### src/rtl/decode_stage.sv
// Decode stage: splits the instruction, reads a bypassed register file, tracks
// pending destinations in a busy scoreboard and hands operands to execute.
module decode_stage #(
    parameter int LEN_INSN    = 32,
    parameter int LEN_OPECODE = 7,
    parameter int LEN_IMMF    = 1,
    parameter int LEN_REG     = 32,
    parameter int LEN_CC      = 4,
    parameter int LEN_IMM_EX  = 32,
    parameter int NREG        = 16
) (
    input  logic                   clk,
    input  logic                   rst,
    input  logic                   in_valid,
    input  logic [LEN_INSN-1:0]    insn,
    output logic                   in_ready,
    output logic                   out_valid,
    input  logic                   out_ready,
    output logic [LEN_OPECODE-1:0] opecode,
    output logic [LEN_IMMF-1:0]    immf,
    output logic [LEN_REG-1:0]     data_rd,
    output logic [LEN_REG-1:0]     data_rs,
    output logic [LEN_CC-1:0]      cc,
    output logic [LEN_IMM_EX-1:0]  imm_ex,
    output logic [3:0]             rd_addr,
    input  logic                   wb_en,
    input  logic [3:0]             wb_addr,
    input  logic [LEN_REG-1:0]     wb_data,
    output logic                   halted
);

    localparam logic [6:0] OP_CMP = 7'b0000100;
    localparam logic [6:0] OP_LD  = 7'b0011000;
    localparam logic [6:0] OP_HLT = 7'b1111111;

    logic [6:0]            dec_op;
    logic                  dec_immf;
    logic [3:0]            dec_rd;
    logic [3:0]            dec_rs;
    logic [3:0]            dec_cc;
    logic [15:0]           dec_imm;
    logic [LEN_IMM_EX-1:0] dec_imm_ex;
    logic                  dec_logic_grp;
    logic                  dec_writes_rd;

    logic [LEN_REG-1:0] regs [NREG];
    logic [LEN_REG-1:0] rd_val;
    logic [LEN_REG-1:0] rs_val;

    logic [15:0] busy;
    logic [15:0] busy_next;
    logic        hazard;
    logic        issue;

    assign dec_op   = insn[31:25];
    assign dec_immf = insn[24];
    assign dec_rd   = insn[23:20];
    assign dec_rs   = insn[19:16];
    assign dec_cc   = insn[15:12];
    assign dec_imm  = insn[15:0];

    assign dec_logic_grp = (dec_op[6:3] == 4'b0010);

    always_comb begin
        dec_imm_ex = '0;
        if (dec_logic_grp) begin
            dec_imm_ex = {{(LEN_IMM_EX-16){1'b0}}, dec_imm};
        end else begin
            dec_imm_ex = {{(LEN_IMM_EX-16){dec_imm[15]}}, dec_imm};
        end
    end

    assign dec_writes_rd = ((dec_op[6:4] == 3'b000) && (dec_op != OP_CMP))
                         || dec_logic_grp
                         || (dec_op == OP_LD);

    // Same-cycle writeback is forwarded so the captured operand is never stale.
    always_comb begin
        rd_val = regs[dec_rd];
        rs_val = regs[dec_rs];
        if (wb_en && (wb_addr == dec_rd)) begin
            rd_val = wb_data;
        end
        if (wb_en && (wb_addr == dec_rs)) begin
            rs_val = wb_data;
        end
    end

    assign hazard   = busy[dec_rs] | busy[dec_rd];
    assign in_ready = !halted && !hazard && (!out_valid || out_ready);
    assign issue    = in_valid && in_ready;

    // Clear first, then set, so a same-index issue keeps the register busy.
    always_comb begin
        busy_next = busy;
        if (wb_en) begin
            busy_next[wb_addr] = 1'b0;
        end
        if (issue && dec_writes_rd) begin
            busy_next[dec_rd] = 1'b1;
        end
    end

    always_ff @(posedge clk or posedge rst) begin
        if (rst) begin
            busy <= '0;
        end else begin
            busy <= busy_next;
        end
    end

    always_ff @(posedge clk or posedge rst) begin
        if (rst) begin
            for (int unsigned i = 0; i < NREG; i++) begin
                regs[i] <= '0;
            end
        end else if (wb_en) begin
            regs[wb_addr] <= wb_data;
        end
    end

    always_ff @(posedge clk or posedge rst) begin
        if (rst) begin
            halted <= 1'b0;
        end else if (issue && (dec_op == OP_HLT)) begin
            halted <= 1'b1;
        end
    end

    always_ff @(posedge clk or posedge rst) begin
        if (rst) begin
            out_valid <= 1'b0;
            opecode   <= '0;
            immf      <= '0;
            data_rd   <= '0;
            data_rs   <= '0;
            cc        <= '0;
            imm_ex    <= '0;
            rd_addr   <= '0;
        end else if (issue) begin
            out_valid <= 1'b1;
            opecode   <= dec_op;
            immf      <= dec_immf;
            data_rd   <= rd_val;
            data_rs   <= rs_val;
            cc        <= dec_cc;
            imm_ex    <= dec_imm_ex;
            rd_addr   <= dec_rd;
        end else if (out_ready) begin
            out_valid <= 1'b0;
        end
    end

endmodule

### config.mk
export PLATFORM = ihp-sg13g2
export DESIGN_NAME = decode_stage
export DESIGN_NICKNAME = d
export VERILOG_FILES = /design/src/rtl/decode_stage.sv
export SDC_FILE = /design/constraint.sdc
export NUM_CORES = 1
export LEC_CHECK = 0
export BUFFER_PORTS_ARGS = -buffer_cell sg13g2_buf_1
export CAP_MARGIN = 10
export CORE_ASPECT_RATIO = 0.5
export CORE_MARGIN = 24
export CORE_UTILIZATION = 45
export CTS_CLUSTER_DIAMETER = 120
export DETAILED_ROUTE_END_ITERATION = 10
export PLACE_DENSITY = 0.69
export RECOVER_POWER = 25
export SLEW_MARGIN = 40
export SYNTH_ARGS = -nofsm -noshare
export SYNTH_HDL_FRONTEND = slang
export SYNTH_SLANG_ARGS = --single-unit
### constraint.sdc
create_clock -name clk -period 10.3 [get_ports clk]
set_input_delay 0.515 -clock clk [delete_from_list [all_inputs] [get_ports clk]]
set_output_delay 0.515 -clock clk [all_outputs]
set_load 0.01 [all_outputs]
### ihp-sg13g2_excerpts/config.mk
# Some lines of ihp-sg13g2/config.mk
# A value set with ?= is a default, which the design's own settings replace.
export DONT_USE_CELLS += \
sg13g2_lgcp_1 \
sg13g2_sighold \
sg13g2_slgcp_1 \
sg13g2_dfrbp_2
export IO_PLACER_V ?= Metal2
export IO_PLACER_H ?= Metal3
export CORE_MARGIN ?= 17.5
export PLACE_DENSITY ?= 0.65
export MIN_ROUTING_LAYER    ?= Metal2
export MAX_ROUTING_LAYER    ?= Metal5
### ihp-sg13g2_excerpts/tech.lef
# Some lines of ihp-sg13g2/lef/sg13g2_tech.lef
LAYER Metal1
  TYPE ROUTING ;
  DIRECTION HORIZONTAL ;
  PITCH 0.42 ;
  WIDTH 0.16 ;
END Metal1
LAYER Metal2
  TYPE ROUTING ;
  DIRECTION VERTICAL ;
  PITCH 0.48 ;
  WIDTH 0.20 ;
END Metal2
LAYER Metal3
  TYPE ROUTING ;
  DIRECTION HORIZONTAL ;
  PITCH 0.42 ;
  WIDTH 0.20 ;
END Metal3
LAYER Metal4
  TYPE ROUTING ;
  DIRECTION VERTICAL ;
  PITCH 0.48 ;
  WIDTH 0.20 ;
END Metal4
LAYER Metal5
  TYPE ROUTING ;
  DIRECTION HORIZONTAL ;
  PITCH 0.42 ;
  WIDTH 0.20 ;
END Metal5
# Some lines of ihp-sg13g2/lef/sg13g2_stdcell.lef
SITE CoreSite
  CLASS CORE ;
  SIZE 0.48 BY 3.78 ;
END CoreSite
### ihp-sg13g2_excerpts/setRC.tcl
# Some lines of ihp-sg13g2/setRC.tcl
# kohm/um and pF/um, for estimates until the routed wires are extracted.
set_layer_rc -layer Metal2 -resistance 2.53519E-03 -capacitance 1.69121E-04
set_layer_rc -layer Metal3 -resistance 1.54329E-03 -capacitance 1.82832E-04
set_layer_rc -layer Metal4 -resistance 6.31424E-04 -capacitance 1.66454E-04
set_layer_rc -layer Metal5 -resistance 6.84051E-04 -capacitance 8.57431E-05
set_wire_rc -signal -resistance 2.07259E-03 -capacitance 1.73072E-04
set_wire_rc -clock -resistance 2.48603E-03 -capacitance 1.44812E-04
### ihp-sg13g2_excerpts/cells.lib
/* Parts of the Liberty data used for synthesis and timing (excerpt, values as in the source). It
   holds, for a selection of cell families, the type with the most total area after synthesis of the
   first run. Some cells of the worst setup path after layout of the first run are included. Some of
   that path's arcs have their delay table, with only the index points near the path's slews and
   loads. Where several tables fit an arc's edges, the slowest sets its delay; tables that set no
   delay on this path are left out. Further tables are examples, with their first few index points
   only. Everything else is left out. */
/* ihp-sg13g2/lib/sg13g2_stdcell_typ_1p20V_25C.lib */
library (sg13g2_stdcell_typ_1p20V_25C) {
  delay_model : table_lookup;
  capacitive_load_unit (1,pf);
  leakage_power_unit : "1pW";
  time_unit : "1ns";
  voltage_unit : "1V";
  nom_temperature : 25;
  nom_voltage : 1.2;
  operating_conditions (sg13g2_stdcell_typ_1p20V_25C) {
    process : 1;
    temperature : 25;
    voltage : 1.2;
  }
  lu_table_template (TIMING_DELAY_7x7ds1) {
    variable_1 : input_net_transition;
    variable_2 : total_output_net_capacitance;
  }
  power_lut_template (passive_POWER_7x1ds1) {
    variable_1 : input_transition_time;
  }
  cell (sg13g2_buf_1) {
    area : 7.2576;
    pin (X) {
      direction : "output";
      function : "A";
      timing () {
        related_pin : "A";
        timing_sense : positive_unate;
        timing_type : combinational;
        cell_rise (TIMING_DELAY_7x7ds1) {
          index_1 ("0.174, 0.3294, 0.6408, 1.263");
          index_2 ("0.039, 0.0648, 0.108, 0.18");
          values ( \
            "0.214343, 0.286279, 0.406452, 0.606907", \
            "0.246186, 0.317797, 0.437829, 0.63809", \
            "0.292117, 0.363637, 0.483223, 0.683356", \
            "0.358203, 0.429152, 0.5489, 0.747993" \
          );
        }
        cell_fall (TIMING_DELAY_7x7ds1) {
          index_1 ("0.0186, 0.0966, 0.174");
          index_2 ("0.0234, 0.039");
          values ( \
            "0.107891, 0.142774", \
            "0.142136, 0.177085", \
            "0.163464, 0.198522" \
          );
        }
      }
    }
    pin (A) {
      direction : "input";
      capacitance : 0.00226339;
    }
  }
  cell (sg13g2_buf_2) {
    area : 9.072;
    cell_leakage_power : 181.545;
    pin (X) {
      direction : "output";
      function : "A";
    }
    pin (A) {
      direction : "input";
      capacitance : 0.00261926;
    }
  }
  cell (sg13g2_dfrbpq_1) {
    area : 48.9888;
    cell_leakage_power : 510.516;
    pin (Q) {
      direction : "output";
      function : "IQ";
    }
    pin (CLK) {
      direction : "input";
      capacitance : 0.00276968;
      internal_power () {
        rise_power (passive_POWER_7x1ds1) {
          index_1 ("0.0186, 0.0966");
          values ( \
            "0.0110468, 0.0106605" \
          );
        }
      }
    }
    pin (D) {
      direction : "input";
      capacitance : 0.00141962;
    }
    pin (RESET_B) {
      direction : "input";
      capacitance : 0.00508666;
    }
    ff (IQ,IQN) {
      clear : "RESET_B'";
      clocked_on : "CLK";
      next_state : "D";
    }
  }
  cell (sg13g2_mux2_1) {
    area : 18.144;
    cell_leakage_power : 246.339;
    pin (X) {
      direction : "output";
      function : "(!S*A0)+(S*A1)";
      timing () {
        related_pin : "S";
        timing_sense : negative_unate;
        timing_type : combinational;
        when : "(A0 * !A1)";
        cell_fall (TIMING_DELAY_7x7ds1) {
          index_1 ("0.174, 0.3294");
          index_2 ("0.001, 0.0234, 0.039");
          values ( \
            "0.193266, 0.259153, 0.295551", \
            "0.223782, 0.289763, 0.326061" \
          );
        }
      }
    }
    pin (A0) {
      direction : "input";
      capacitance : 0.00278055;
    }
    pin (A1) {
      direction : "input";
      capacitance : 0.00288461;
    }
    pin (S) {
      direction : "input";
      capacitance : 0.00505031;
    }
  }
  cell (sg13g2_nand3b_1) {
    area : 12.7008;
    pin (Y) {
      direction : "output";
      function : "!(!A_N*B*C)";
      timing () {
        related_pin : "A_N";
        timing_sense : positive_unate;
        timing_type : combinational;
        cell_fall (TIMING_DELAY_7x7ds1) {
          index_1 ("0.0966, 0.174, 0.3294");
          index_2 ("0.0234, 0.039");
          values ( \
            "0.245637, 0.339225", \
            "0.265134, 0.35891", \
            "0.292877, 0.386609" \
          );
        }
      }
    }
    pin (A_N) {
      direction : "input";
      capacitance : 0.00222256;
    }
    pin (B) {
      direction : "input";
      capacitance : 0.00297309;
    }
    pin (C) {
      direction : "input";
      capacitance : 0.00298984;
    }
  }
  cell (sg13g2_nor3_1) {
    area : 9.072;
    pin (Y) {
      direction : "output";
      function : "!(A+B+C)";
      timing () {
        related_pin : "C";
        timing_sense : negative_unate;
        timing_type : combinational;
        cell_rise (TIMING_DELAY_7x7ds1) {
          index_1 ("0.0966, 0.174, 0.3294");
          index_2 ("0.039, 0.0648, 0.108");
          values ( \
            "0.42247, 0.648649, 1.02742", \
            "0.452484, 0.678887, 1.0568", \
            "0.516709, 0.74326, 1.12112" \
          );
        }
      }
    }
    pin (A) {
      direction : "input";
      capacitance : 0.00301098;
    }
    pin (B) {
      direction : "input";
      capacitance : 0.00302226;
    }
    pin (C) {
      direction : "input";
      capacitance : 0.00289876;
    }
  }
}
* Yosys cells after proc, flatten, opt, wreduce, memory -nomap -nowiden
Cells that the tools add are included. W data, S select, Z words.
Cells by class: order comparisons 9, equal/unequal tests 6, mux-type cells 24, bitwise gates (word level) 7, reduce and logical (&&, ||, !) cells 19
Operator list (count):
- $bwmux W512 | 1
- $bmux W32 S4 | 2
- $mux W32 | 8
- $demux W32 S4 | 1
- $mux W16 | 2
- $and A16 B16 Y16 | 1
- $not A16 Y16 | 1
- $or A16 B16 Y16 | 1
- $ge A5 B5 Y1 const B | 3
- $lt A4 B5 Y1 const B | 3
- $not A4 Y5 | 3
- $logic_and A1 B1 Y1 | 11
- $bmux W1 S4 | 2
- $demux W1 S4 | 2
- $eq A4 B4 Y1 | 2
- $ge A4 B1 Y1 const B | 2
- $eq A7 B5 Y1 const B | 1
- $eq A7 B7 Y1 const B | 1
- $ne A7 B3 Y1 const B | 1
- $mux W1 | 6
- $lt A5 B1 Y1 const B | 1
- $eq A4 B2 Y1 const B | 1
- $logic_not A1 Y1 | 3
- $logic_not A3 Y1 | 1
- other kinds (3) | 5
Storage, ports and cells: bits in registers 642, bits of input ports 73, output and inout port bits 115, word-level logic and storage cells 91

* Longest topological paths before layout
Gate-level depths: netlist of the first run.
word-level depth 9, depth in mapped cells 10

* Least setup slack after synthesis of the first run
No wires, ideal clock.
path type input port to flip-flop, start point in insn[17], end point reg busy[3], arrival 1600 ps, data required time 10172 ps, slack 8571 ps, cell stages on the path 10, buffers on the path 4, cells stage by stage buf_8 -> mux4_1 -> mux4_1 -> inv_2 -> and4_1 -> buf_8 -> buf_16 -> nand4_1 -> buf_4 -> o21ai_1
On the way: cells in the longest elaborated chain, start to end 9
Ends and longest elaborated chain:
- from (decl) | line 15 | input logic [LEN_INSN-1:0] insn,
- $bmux W1 S4 | line 89 | assign hazard = busy[dec_rs] | busy[dec_rd];
- $mux W1 (implied by the code) | line 89
- $or A1 B1 Y1 | line 89
- $logic_not A1 Y1 | line 90 | assign in_ready = !halted && !hazard && (!out_valid || out_ready);
- $logic_and A1 B1 Y1 (2 in series) | line 90
- $logic_and A1 B1 Y1 | line 91 | assign issue = in_valid && in_ready;
- $logic_and A1 B1 Y1 | line 99 | if (issue && dec_writes_rd) begin
- $mux W16 | line 99
- net busy_next[3] | line 51 | logic [15:0] busy_next;
- to (signal assigned) | line 108 | busy <= busy_next;
- to (decl) | line 50 | logic [15:0] busy;
The timed path passes the listed nets, and every way through them passes these cells. The select of a mux whose other input is x is not followed. A chain may end at the register's enable or synchronous reset.

* Worst setup path in the final report of the first run
start point in wb_addr[1], end point reg regs[456] (netlist name)
On the way: cells in the longest elaborated chain, start to end 6, elaborated cells on any way between the ends 7
Ends and longest elaborated chain:
- from (decl) | line 27 | input logic [3:0] wb_addr,
- $not A4 Y5 (implied by the code) (*) | line 118 | regs[wb_addr] <= wb_data;
- $ge A5 B5 Y1 (implied by the code) / $lt A5 B1 Y1 (equally long branches) | line 118
- $logic_and A1 B1 Y1 (implied by the code) | line 118
- $mux W32 (implied by the code) | line 118
- $demux W32 S4 (*) | line 118
- $bwmux W512 (*) | line 118
- to (signal, indexed assignment) | line 118
- to (decl) | line 46 | logic [LEN_REG-1:0] regs [NREG];
Mark *: on every way between the ends. The rest lies on a longest branch, timed or not.

* Cells and area after synthesis of the first run, for the excerpt's cell types
Instances and area:
- dfrbpq_1 | count 623, area 30520.0 µm²
- mux2_1 | count 638, area 11575.9 µm²
- buf_2 | count 115, area 1043.3 µm²
- buf_1 | count 126, area 914.5 µm²
- nor3_1 | count 7, area 63.5 µm²
- nand3b_1 | count 1, area 12.7 µm²
- other types (26) | count 795, area 15813.3 µm²
- total | count 2305, area 59943.1 µm²

* Worst setup path after layout of the first run, arc by arc
With extracted wires. A load is pins plus wire; the timer also models wire resistance, so a delay can differ from the table's value at that load.
Launch: path type input port to flip-flop, arrival at the input port 0.5150 ns
Arc by arc:
- buf_1 | arc A -> X, transitions fall -> fall, input wire delay 0.0000 ns, input transition 0.0001 ns, load capacitance 0.0294 pF, arc delay 0.1130 ns, output arrival 0.6281 ns
- nand3b_1 | arc A_N -> Y, transitions fall -> fall, input wire delay 0.0005 ns, input transition 0.0968 ns, load capacitance 0.0323 pF, arc delay 0.2986 ns, output arrival 0.9272 ns
- nor3_1 | arc C -> Y, transitions fall -> rise, input wire delay 0.0005 ns, input transition 0.2842 ns, load capacitance 0.0955 pF, arc delay 0.9911 ns, output arrival 1.9188 ns
- buf_1 | arc A -> X, transitions rise -> rise, input wire delay 0.0012 ns, input transition 1.1924 ns, load capacitance 0.1170 pF, arc delay 0.5627 ns, output arrival 2.4826 ns
- buf_1 | arc A -> X, transitions rise -> rise, input wire delay 0.0003 ns, input transition 0.4794 ns, load capacitance 0.0691 pF, arc delay 0.3509 ns, output arrival 2.8338 ns
- buf_1 | arc A -> X, transitions rise -> rise, input wire delay 0.0006 ns, input transition 0.2858 ns, load capacitance 0.0581 pF, arc delay 0.2895 ns, output arrival 3.1240 ns
- mux2_1 | arc S -> X, transitions rise -> fall, input wire delay 0.0020 ns, input transition 0.2416 ns, load capacitance 0.0064 pF, arc delay 0.2223 ns, output arrival 3.3483 ns
End of the path: arrival 3.3484 ns, data required time 10.5111 ns, slack 7.1628 ns

==> results of run 1 <==
## state kept, by name, summed over array words and instances (netlist names)
signal / cells
opecode: 7
data_rd: 32
immf: 1
regs: 512
rd_addr: 4
halted: 1
busy: 16
data_rs: 32
imm_ex: 17
out_valid: 1
## layout make-up
cell class	count	area, µm²	share of cell area
flip-flops and latches	623	30500	0.465
multi-input cells	1377	26300	0.401
clock buffers	97	4400	0.0671
repair buffers	588	4270	0.0651
inverters	11	63.5	0.000968
clock inverters	1	5.44	0.0000830
## synth_stat cells (9+ instances only)
cell type	n	area, µm²
buf_8	16	377
a21o_1	35	445
dfrbpq_1	623	30500
nor4_2	30	653
buf_2	115	1040
buf_4	32	464
a21oi_1	51	463
o21ai_1	53	481
buf_1	126	914
nand2b_1	18	163
mux4_1	260	9910
a221oi_1	26	377
inv_1	9	49.0
nor2_1	127	922
nor2b_1	37	336
nand2_1	28	203
a22oi_1	28	304
mux2_1	638	11600
## final timing paths
path / startpoint / endpoint / cells after the start
max: wb_addr[1] / regs[456] / 7
min: rd_addr[1] / rd_addr[1] / 2
max reg2reg: busy[15] / data_rd[17] / 10
min reg2reg: rd_addr[1] / rd_addr[1] / 2
max in group asynchronous: rst / imm_ex[3] / 11
min in group asynchronous: rst / data_rd[10] / 3
## per-layer routing
metal	part of all wire	track usage	up-vias
Metal1	-	-	10200
Metal2	0.53	0.228	10400
Metal3	0.45	0.151	378
Metal4	0.020	0.00166	2
Metal5	0.00062	0.000194	-
## logic make-up (layout without fill, tap and decap cells)
logic type             Yosys count  after routing  synth area share
flip-flops                     623            623             0.509
buffers and inverters          305            697            0.0515
XOR/XNOR                         8              8           0.00194
AND/OR/NAND/NOR                278            278            0.0445
multiplexers                   898            898             0.358
AO/OA/AOI/OAI                  193            193            0.0345
## worst min-delay path: stages (launching register included)
cell	delay, ns
dfrbpq_1	0.17
nand2_1	0.04
o21ai_1	0.04
## metrics by stage
stage                     hold slack (ns)  setup slack (ns)  power [µW]  std cells
after detailed placement            0.274              6.93        5560       2599
after global placement              0.272              6.96        5540       2599
after floorplan                     0.276              4.33        5250       2305
after CTS                           0.281              7.33        7640       2697
after global routing                0.292              7.17        7880       2697
final                               0.278              7.16        7650       2697
## power breakdown
part           switching [µW]  internal, µW
clock network             732          1370
registers                 303          4080
logic                     470           687
==> run metrics, run 1 <==
max incr delay on CP between 0.9 and 1 ns; setup violators final 0; TritonCTS clock tree built; ANT nets after route 0; # diodes 0; Final #Nets roughly 2800; VDD IR max ~0.0014 V; Final Critical Period between 3 and 4 ns; TNS Setup 0 ns; clock sinks 623; leakage 4.58 µW; Avg Vias per Cell a little under 8; Peak Freq 0.319 GHz; crit-path max FO 8; reg2reg setup slack 8.06 ns; post-CTS sizing 0; post-synth cell types 32; drt initial violations 1140; outcome complete, but fails checks; Yosys Warn Count 1; Setup CP Type in2reg; fillers 6686; final wirelength 128 mm; post-route Metal2 wirelength 67.5 mm; Routed WL per cell 47.3 µm; pins over their fanout limit 1; WP buf/inv 4; die footprint 0.173 mm²; Synth Flop Type dfrbpq_1; Slew Limit Fails 0; RePlAce Congestion 0.461; post-synthesis sequential area ratio 0.509; Largest delay share family, worst path buffers and inverters; Hold WC Path Type reg2reg; period utilization 0.305; Worst Setup Start Kind input port; share of layout cells above drive strength 1 0.0478; Crit-path slowest cell nor3_1; failing checks fanout limit; H-tree depth 4; Root Buffer buf_16; io pins approximately 190; #FFs+latches synth 623; PortBufs between 150 and 200; All-Layer GR Usage 0.0933; Tap Count 0; DP Area 0.0612 mm²; CP endpoint kind flip-flop; pin count of the biggest net entering global routing 17; CTS Hold Buffers Added 0; Metal4 routed WL 2.60 mm; max_slew headroom 0.503; cell area after layout 0.0656 mm²; Clock Path Buffers 3; most common cell after layout, fill and taps aside mux2_1; Clock Latency Late Sink around 0.33 ns; core region area 0.131 mm²; initial antenna violation count 0; Die Wd roughly 560 µm; Setup Fix Bufs, Post-CTS 0; PwrDens 117 mW/mm²; Max-cap violations 0; RSZ-0062 raised after global routing no; CTS Buf Count 95; Final Hold Vio Count 0; initial core utilization 0.459; Post-Syn Instances 2305; final core utilization 0.502; most frequent cells in the layout mux2_1, dfrbpq_1, buf_1; Post-Syn Area 0.0599 mm²; Syn Nets roughly 2400; Required @ worst endpoint 10.51 ns; clock skew ~0.0066 ns; Initial DRT Pass Iterations 5; total number of vias 21000; vias in the first global route roughly 23000; Worst Tran Pin Value 1.25 ns; Die Ht 306 µm; clock slew at reported path FFs about 0.020 ns; CP arrival 3.35 ns; DRC viols 0; CP Cell Sequence buf_1 > nand3b_1 > nor3_1 > buf_1 > buf_1 > buf_1 > mux2_1; DP HPWL around 93 mm; row count 67; syn_area_per_cell 26.0 µm²; synthesis-to-finish area growth 9.42%; first-pass GRT wire length approximately 190 mm; most used cell, CP buf_1; gr ovfl total 0; WL Metal3 57.4 mm
No activity file was read; power rests on OpenSTA's default activity.
==> run 2, diff against run 1 <==
==> constraint.sdc (replaced) <==
create_clock -name clk -period 2.8 [get_ports clk]
set_input_delay 0.14 -clock clk [delete_from_list [all_inputs] [get_ports clk]]
set_output_delay 0.14 -clock clk [all_outputs]
set_load 0.01 [all_outputs]
==> run 2 against run 1 <==
- the flow still finishes with violations (fanout limit)
- clock skew increased by 0.0013 ns
- clock power grew to 3.7 times the previous value
- setup slack lost 6.5 ns
- cell count is 2.9% higher
- critical path depth rose by 2
- final area up 1.5%
- count of clock-buffer cells in the layout unchanged
- sequential power rose to 3.7 times the previous value
- flip-flop and latch count did not move
- total power grew to 3.7 times the previous value
- critical endpoint is now data_rd[19]
==> run metrics, run 2 (synthesis results as in run 1) <==
Setup Fix Bufs, Post-CTS 0 (unchanged); first-pass GRT wire length 190 mm (+1.2%); WP buf/inv 3 (-1); Clock Latency Late Sink 0.33 ns (about the same); Clock Path Buffers 3 (unchanged); drt initial violations 1213 (+6.4%); PwrDens 423 mW/mm² (+260%); period utilization 0.756; gr ovfl total 0 (unchanged); setup violators final 0 (unchanged); final core utilization 0.509 (+0.00744); clock skew 0.00786 ns (+0.00128 ns); RR Endpoint imm_ex[3]; Comb pwr share 0.153 (+0.002); All-Layer GR Usage 0.0947 (+0.00137); failing checks fanout limit; VDD IR max 0.00543 V (+290%); clock sinks 623 (unchanged); final hold slack 0.0688 ns (-0.209 ns); Final Hold Vio Count 0 (unchanged); Psw 5560 µW (+270%); CTS Buf Count 95 (unchanged); Largest Register regs; io pins 188 (unchanged); ANT nets after route 0 (unchanged); Setup CP Type in2reg; max incr delay on CP 0.54 ns (-0.45 ns); Required @ worst endpoint 3.01 ns (-7.50 ns); max FFs per register 512 (unchanged); WHS Endpoint data_rs[25]; most frequent cells in the layout mux2_1, dfrbpq_1, buf_1; Worst Tran Pin Value 0.788 ns (-0.458 ns); crit-path max FO 8 (unchanged); Final #Nets 2847 (+2.8%); core region area 0.131 mm² (unchanged); outcome complete, but fails checks; row count 67 (unchanged); Worst Setup Start Kind input port; pin count of the biggest net entering global routing 17 (unchanged); Worst Reg-to-Reg Cells 7 (-3); Initial DRT Pass Iterations 5 (unchanged); FF-to-FF Start busy[11]; pins over their fanout limit 1 (unchanged); initial core utilization 0.459 (unchanged); DP HPWL 95.2 mm (+1.9%); CP endpoint kind flip-flop; hold path start wb_data[25]; vias in the first global route 22900 (+1.4%); most used cell, CP buf_1; clock power share 0.274 (about the same); Largest delay share family, worst path buffers and inverters; hold path cells 3 (+1); clock slew at reported path FFs 0.03 ns (about the same); DRC viols 0 (unchanged); Max-cap violations 0 (unchanged); Routed WL per cell 46.8 µm (-1.1%); share of layout cells above drive strength 1 0.0652 (+0.0174); most common cell after layout, fill and taps aside mux2_1; RSZ-0062 raised after global routing no; final wirelength 130 mm (+1.7%); power share of the sequential group 0.573 (about the same); H-tree depth 4 (unchanged); initial antenna violation count 0 (unchanged); Final Critical Period 2.12 ns; Slew Limit Fails 0 (unchanged); CP arrival 2.32 ns (-1.03 ns); die footprint 0.173 mm² (unchanged); Die Ht 306 µm (unchanged); TNS Setup 0 ns (unchanged); TritonCTS clock tree built; Avg Vias per Cell 7.67 (-1.3%); # diodes 0 (unchanged); RePlAce Congestion 0.463 (+0.54%); CP Cell Sequence buf_1 > buf_1 > xnor2_1 > nand4_1 > o21ai_1 > buf_1 > nor2_1 > nor4_2 > a21o_1; Hold WC Path Type in2reg; Int Power 22600 µW (+270%); CTS Hold Buffers Added 28 (+28); Tap Count 0 (unchanged); switching share of power 0.197 (+0.000563); PortBufs 187 (unchanged); Crit-path slowest cell o21ai_1; synthesis-to-finish area growth 11.0%; reg2reg setup slack 0.98 ns (-7.08 ns); post-CTS sizing 0 (unchanged); biggest regs regs x512, data_rd x32, data_rs x32; Root Buffer buf_16; Peak Freq 0.473 GHz; max_slew headroom 0.686 (+0.183); Die Wd 564 µm (unchanged); leakage 4.54 µW (-0.93%); total number of vias 21300 (+1.6%)
==> run 2: changes by cell type in the layout (fill, tap and decap cells not counted) <==
cell	delta
buf_2	+43
dlygate4sd3_1	+28
buf_4	+8
buf_1	-2
buf_8	+1
==> run 2: worst max path at each step <==
stage,start,endpoint,depth (start not counted)
floorplan,rst,busy[0],1
global placement,insn[20],data_rd[19],9
detailed placement,insn[20],data_rd[19],9
CTS,insn[20],data_rd[19],9
global route,insn[20],data_rd[19],9
finish,insn[20],data_rd[19],9
==> run 2: power groups by stage <==
stage	clock (µW)	combinational, µW	sequential [µW]
2_1_floorplan	0	3180	15900
3_3_place_gp	0	4230	16200
3_5_place_dp	0	4290	16200
4_1_cts	7710	4340	16100
5_1_grt	8040	4660	16300
6_report	7720	4320	16100
==> run 2: tightest hold or removal path: stages <==
cell	delay [ns]
buf_1	0.09
a21oi_1	0.08
o21ai_1	0.05
==> run 2: stage by stage <==
stage	instances	cell area (µm²)	worst slack, ns	power (µW)
2_1_floorplan	2305	60000	1.09	19100
6_report	2775	66600	0.685	28200
4_1_cts	2775	66600	0.770	28200
3_3_place_gp	2649	61700	0.329	20400
3_5_place_dp	2649	61700	0.379	20500
5_1_grt	2775	66600	0.651	29000
==> run 2: area by class of cell <==
type	instances	area, µm²
Fill cell	6621	64100
Clock inverter	1	5.44
Multi-Input combinational cell	1377	26300
Clock buffer	97	4400
Inverter	11	63.5
Timing Repair Buffer	666	5240
Sequential cell	623	30500
==> run 2: routing by layer <==
layer   vias up  GRT usage  wire length (µm)
Metal3      347      0.154             57900
Metal5        -          0                12
Metal4        2    0.00113              2690
Metal1    10300          -                 -
Metal2    10600      0.231             69200
==> run 3, diff against run 2 <==
==> constraint.sdc (replaced) <==
create_clock -name clk -period 1.8 [get_ports clk]
set_input_delay 0.09 -clock clk [delete_from_list [all_inputs] [get_ports clk]]
set_output_delay 0.09 -clock clk [all_outputs]
set_load 0.01 [all_outputs]
==> run 3 against run 2 <==
- the run still ends with fanout limit unresolved
- register-to-register slack got worse by 0.75 ns
- combinational power grew 60%
- setup slack worse by 0.63 ns
- cell count rose by 2.8%
- utilization up 1.2 points
- sequential share of layout area decreased by 1.0 points
- count of clock-buffer cells in the layout unchanged
- total power grew 56%
- critical path type unchanged
- critical endpoint is now data_rd[5]
- largest cell class unchanged
- highest routed layer unchanged
==> run metrics, run 3 (synthesis results as in run 1) <==
Worst Reg-to-Reg Cells 9 (+2); reg2reg setup slack 0.23 ns (-0.75 ns); # diodes 0 (unchanged); Avg Vias per Cell 7.58 (-1.2%); failing checks fanout limit; Setup Fix Bufs, Post-CTS 0 (unchanged); Clock Path Buffers 3 (unchanged); final hold slack 0.0544 ns (-0.0145 ns); Root Buffer buf_16; drt initial violations 1230 (+1.4%); post-CTS sizing 0 (unchanged); outcome complete, but fails checks; initial antenna violation count 1 (+1); core region area 0.131 mm² (unchanged); share of layout cells above drive strength 1 0.106 (+0.0407); PortBufs 187 (unchanged); row count 67 (unchanged); CTS Buf Count 95 (unchanged); setup violators final 0 (unchanged); crit path to data_rd[5]; Die Wd 564 µm (unchanged); Tap Count 0 (unchanged); CP endpoint kind flip-flop; Metal4 routed WL 3.22 mm (+20%); vias in the first global route 23000 (+0.50%); DP HPWL 97.6 mm (+2.5%); Final Critical Period ~1.7 ns; ANT nets after route 0 (unchanged); WL Metal3 57.4 mm (-0.95%); clock sinks 623 (unchanged); Final Hold Vio Count 0 (unchanged); Largest Register regs; pin count of the biggest net entering global routing 17 (unchanged); Final #Nets 2924 (+2.7%); die footprint 0.173 mm² (unchanged); first-pass GRT wire length 191 mm (+0.60%); crit-path max FO 8 (unchanged); Peak Freq 0.573 GHz; RePlAce Congestion 0.456 (-1.5%); period utilization 0.969; CP startpoint insn[20]; synthesis-to-finish area growth 13.6%; Hold WC Path Type in2reg; io pins 188 (unchanged); initial core utilization 0.459 (unchanged); gr ovfl total 0 (unchanged); pins over their fanout limit 1 (unchanged); clock slew at reported path FFs 0.02 ns (about the same); total number of vias 21600 (+1.5%); CTS Hold Buffers Added 46 (+64%); Clock Latency Late Sink 0.33 ns (about the same); CP arrival 1.96 ns (-0.36 ns); Initial DRT Pass Iterations 5 (unchanged); TritonCTS clock tree built; most common cell after layout, fill and taps aside mux2_1; most frequent cells in the layout mux2_1, dfrbpq_1, buf_1; biggest regs regs x512, data_rd x32, data_rs x32; max_slew headroom 0.806 (+0.121); fillers 6583 (-0.57%); Worst Tran Pin Value 0.485 ns (-0.303 ns); hold path start wb_data[4]; Tot Pwr 44000 µW (+56%); Die Ht 306 µm (unchanged); PwrDens 646 mW/mm² (+53%); DRC viols 0 (unchanged); Max-cap violations 0 (unchanged); Worst Setup Start Kind input port; Setup CP Type in2reg; H-tree depth 4 (unchanged); RSZ-0062 raised after global routing no; All-Layer GR Usage 0.0949 (+0.000252); FF-to-FF Start busy[15]; post-route Metal2 wirelength 69.6 mm (+0.57%); Slew Limit Fails 0 (unchanged); leakage 4.47 µW (-1.4%); max FFs per register 512 (unchanged); Required @ worst endpoint 2.01 ns (-1.00 ns); clock skew 0.00843 ns (+0.000563 ns); Routed WL per cell 45.7 µm (-2.4%); VDD IR max 0.00905 V (+67%); RR Endpoint data_rd[20]; final wirelength 130 mm (+0.29%)
-- run 3: stage by stage --
step | setup slack (ns) | area (µm²) | std cells | setup TNS (ns) | util
3_5_place_dp | -0.00772 | 63000 | 2708 | -0.00772 | 0.482
3_3_place_gp | 0.0276 | 63000 | 2708 | 0 | 0.482
5_1_grt | 0.0370 | 68100 | 2852 | 0 | 0.521
4_1_cts | 0.132 | 68200 | 2852 | 0 | 0.522
2_1_floorplan | 0.144 | 60000 | 2305 | 0 | -
6_report | 0.0551 | 68100 | 2852 | 0 | 0.521
-- run 3: where the power goes --
group	internal (µW)	switching [µW]
logic	4120	2790
clock network	7830	4160
registers	23400	1780
total	35300	8730
-- run 3: worst min-delay path by stage --
stage	endpoint	slack, ns	depth (start not counted)
6_report	regs[260]	0.05	2
5_1_grt	regs[260]	0.01	2
2_1_floorplan	imm_ex[30]	0.20	2
3_3_place_gp	rd_addr[1]	0.27	2
4_1_cts	regs[480]	0.009	2
3_5_place_dp	rd_addr[3]	0.27	2
-- run 3: layout make-up --
cell class,count,area [µm²],share of cell area
multi-input combinational,1377,26300,0.387
inverter,11,63.5,0.000932
timing repair buffer,743,6790,0.0997
clock inverter,1,5.44,0.0000799
clock buffer,97,4400,0.0646
sequential,623,30500,0.448
-- run 3: routing by layer --
layer	vias up	GRT usage	share of wire
Metal2	10700	0.235	0.53
Metal4	7	0.00120	0.025
Metal3	407	0.152	0.44
Metal1	10500	-	-
Metal5	-	0	0.00021
-- run 3: worst max-delay path, cell delays in order --
cell	delay, ns
dlygate4sd3_1	0.35
buf_1	0.11
buf_8	0.11
buf_2	0.14
buf_1	0.34
buf_1	0.20
mux4_1	0.25
mux2_1	0.12
nor2_1	0.08
nor4_2	0.06
a21o_1	0.10
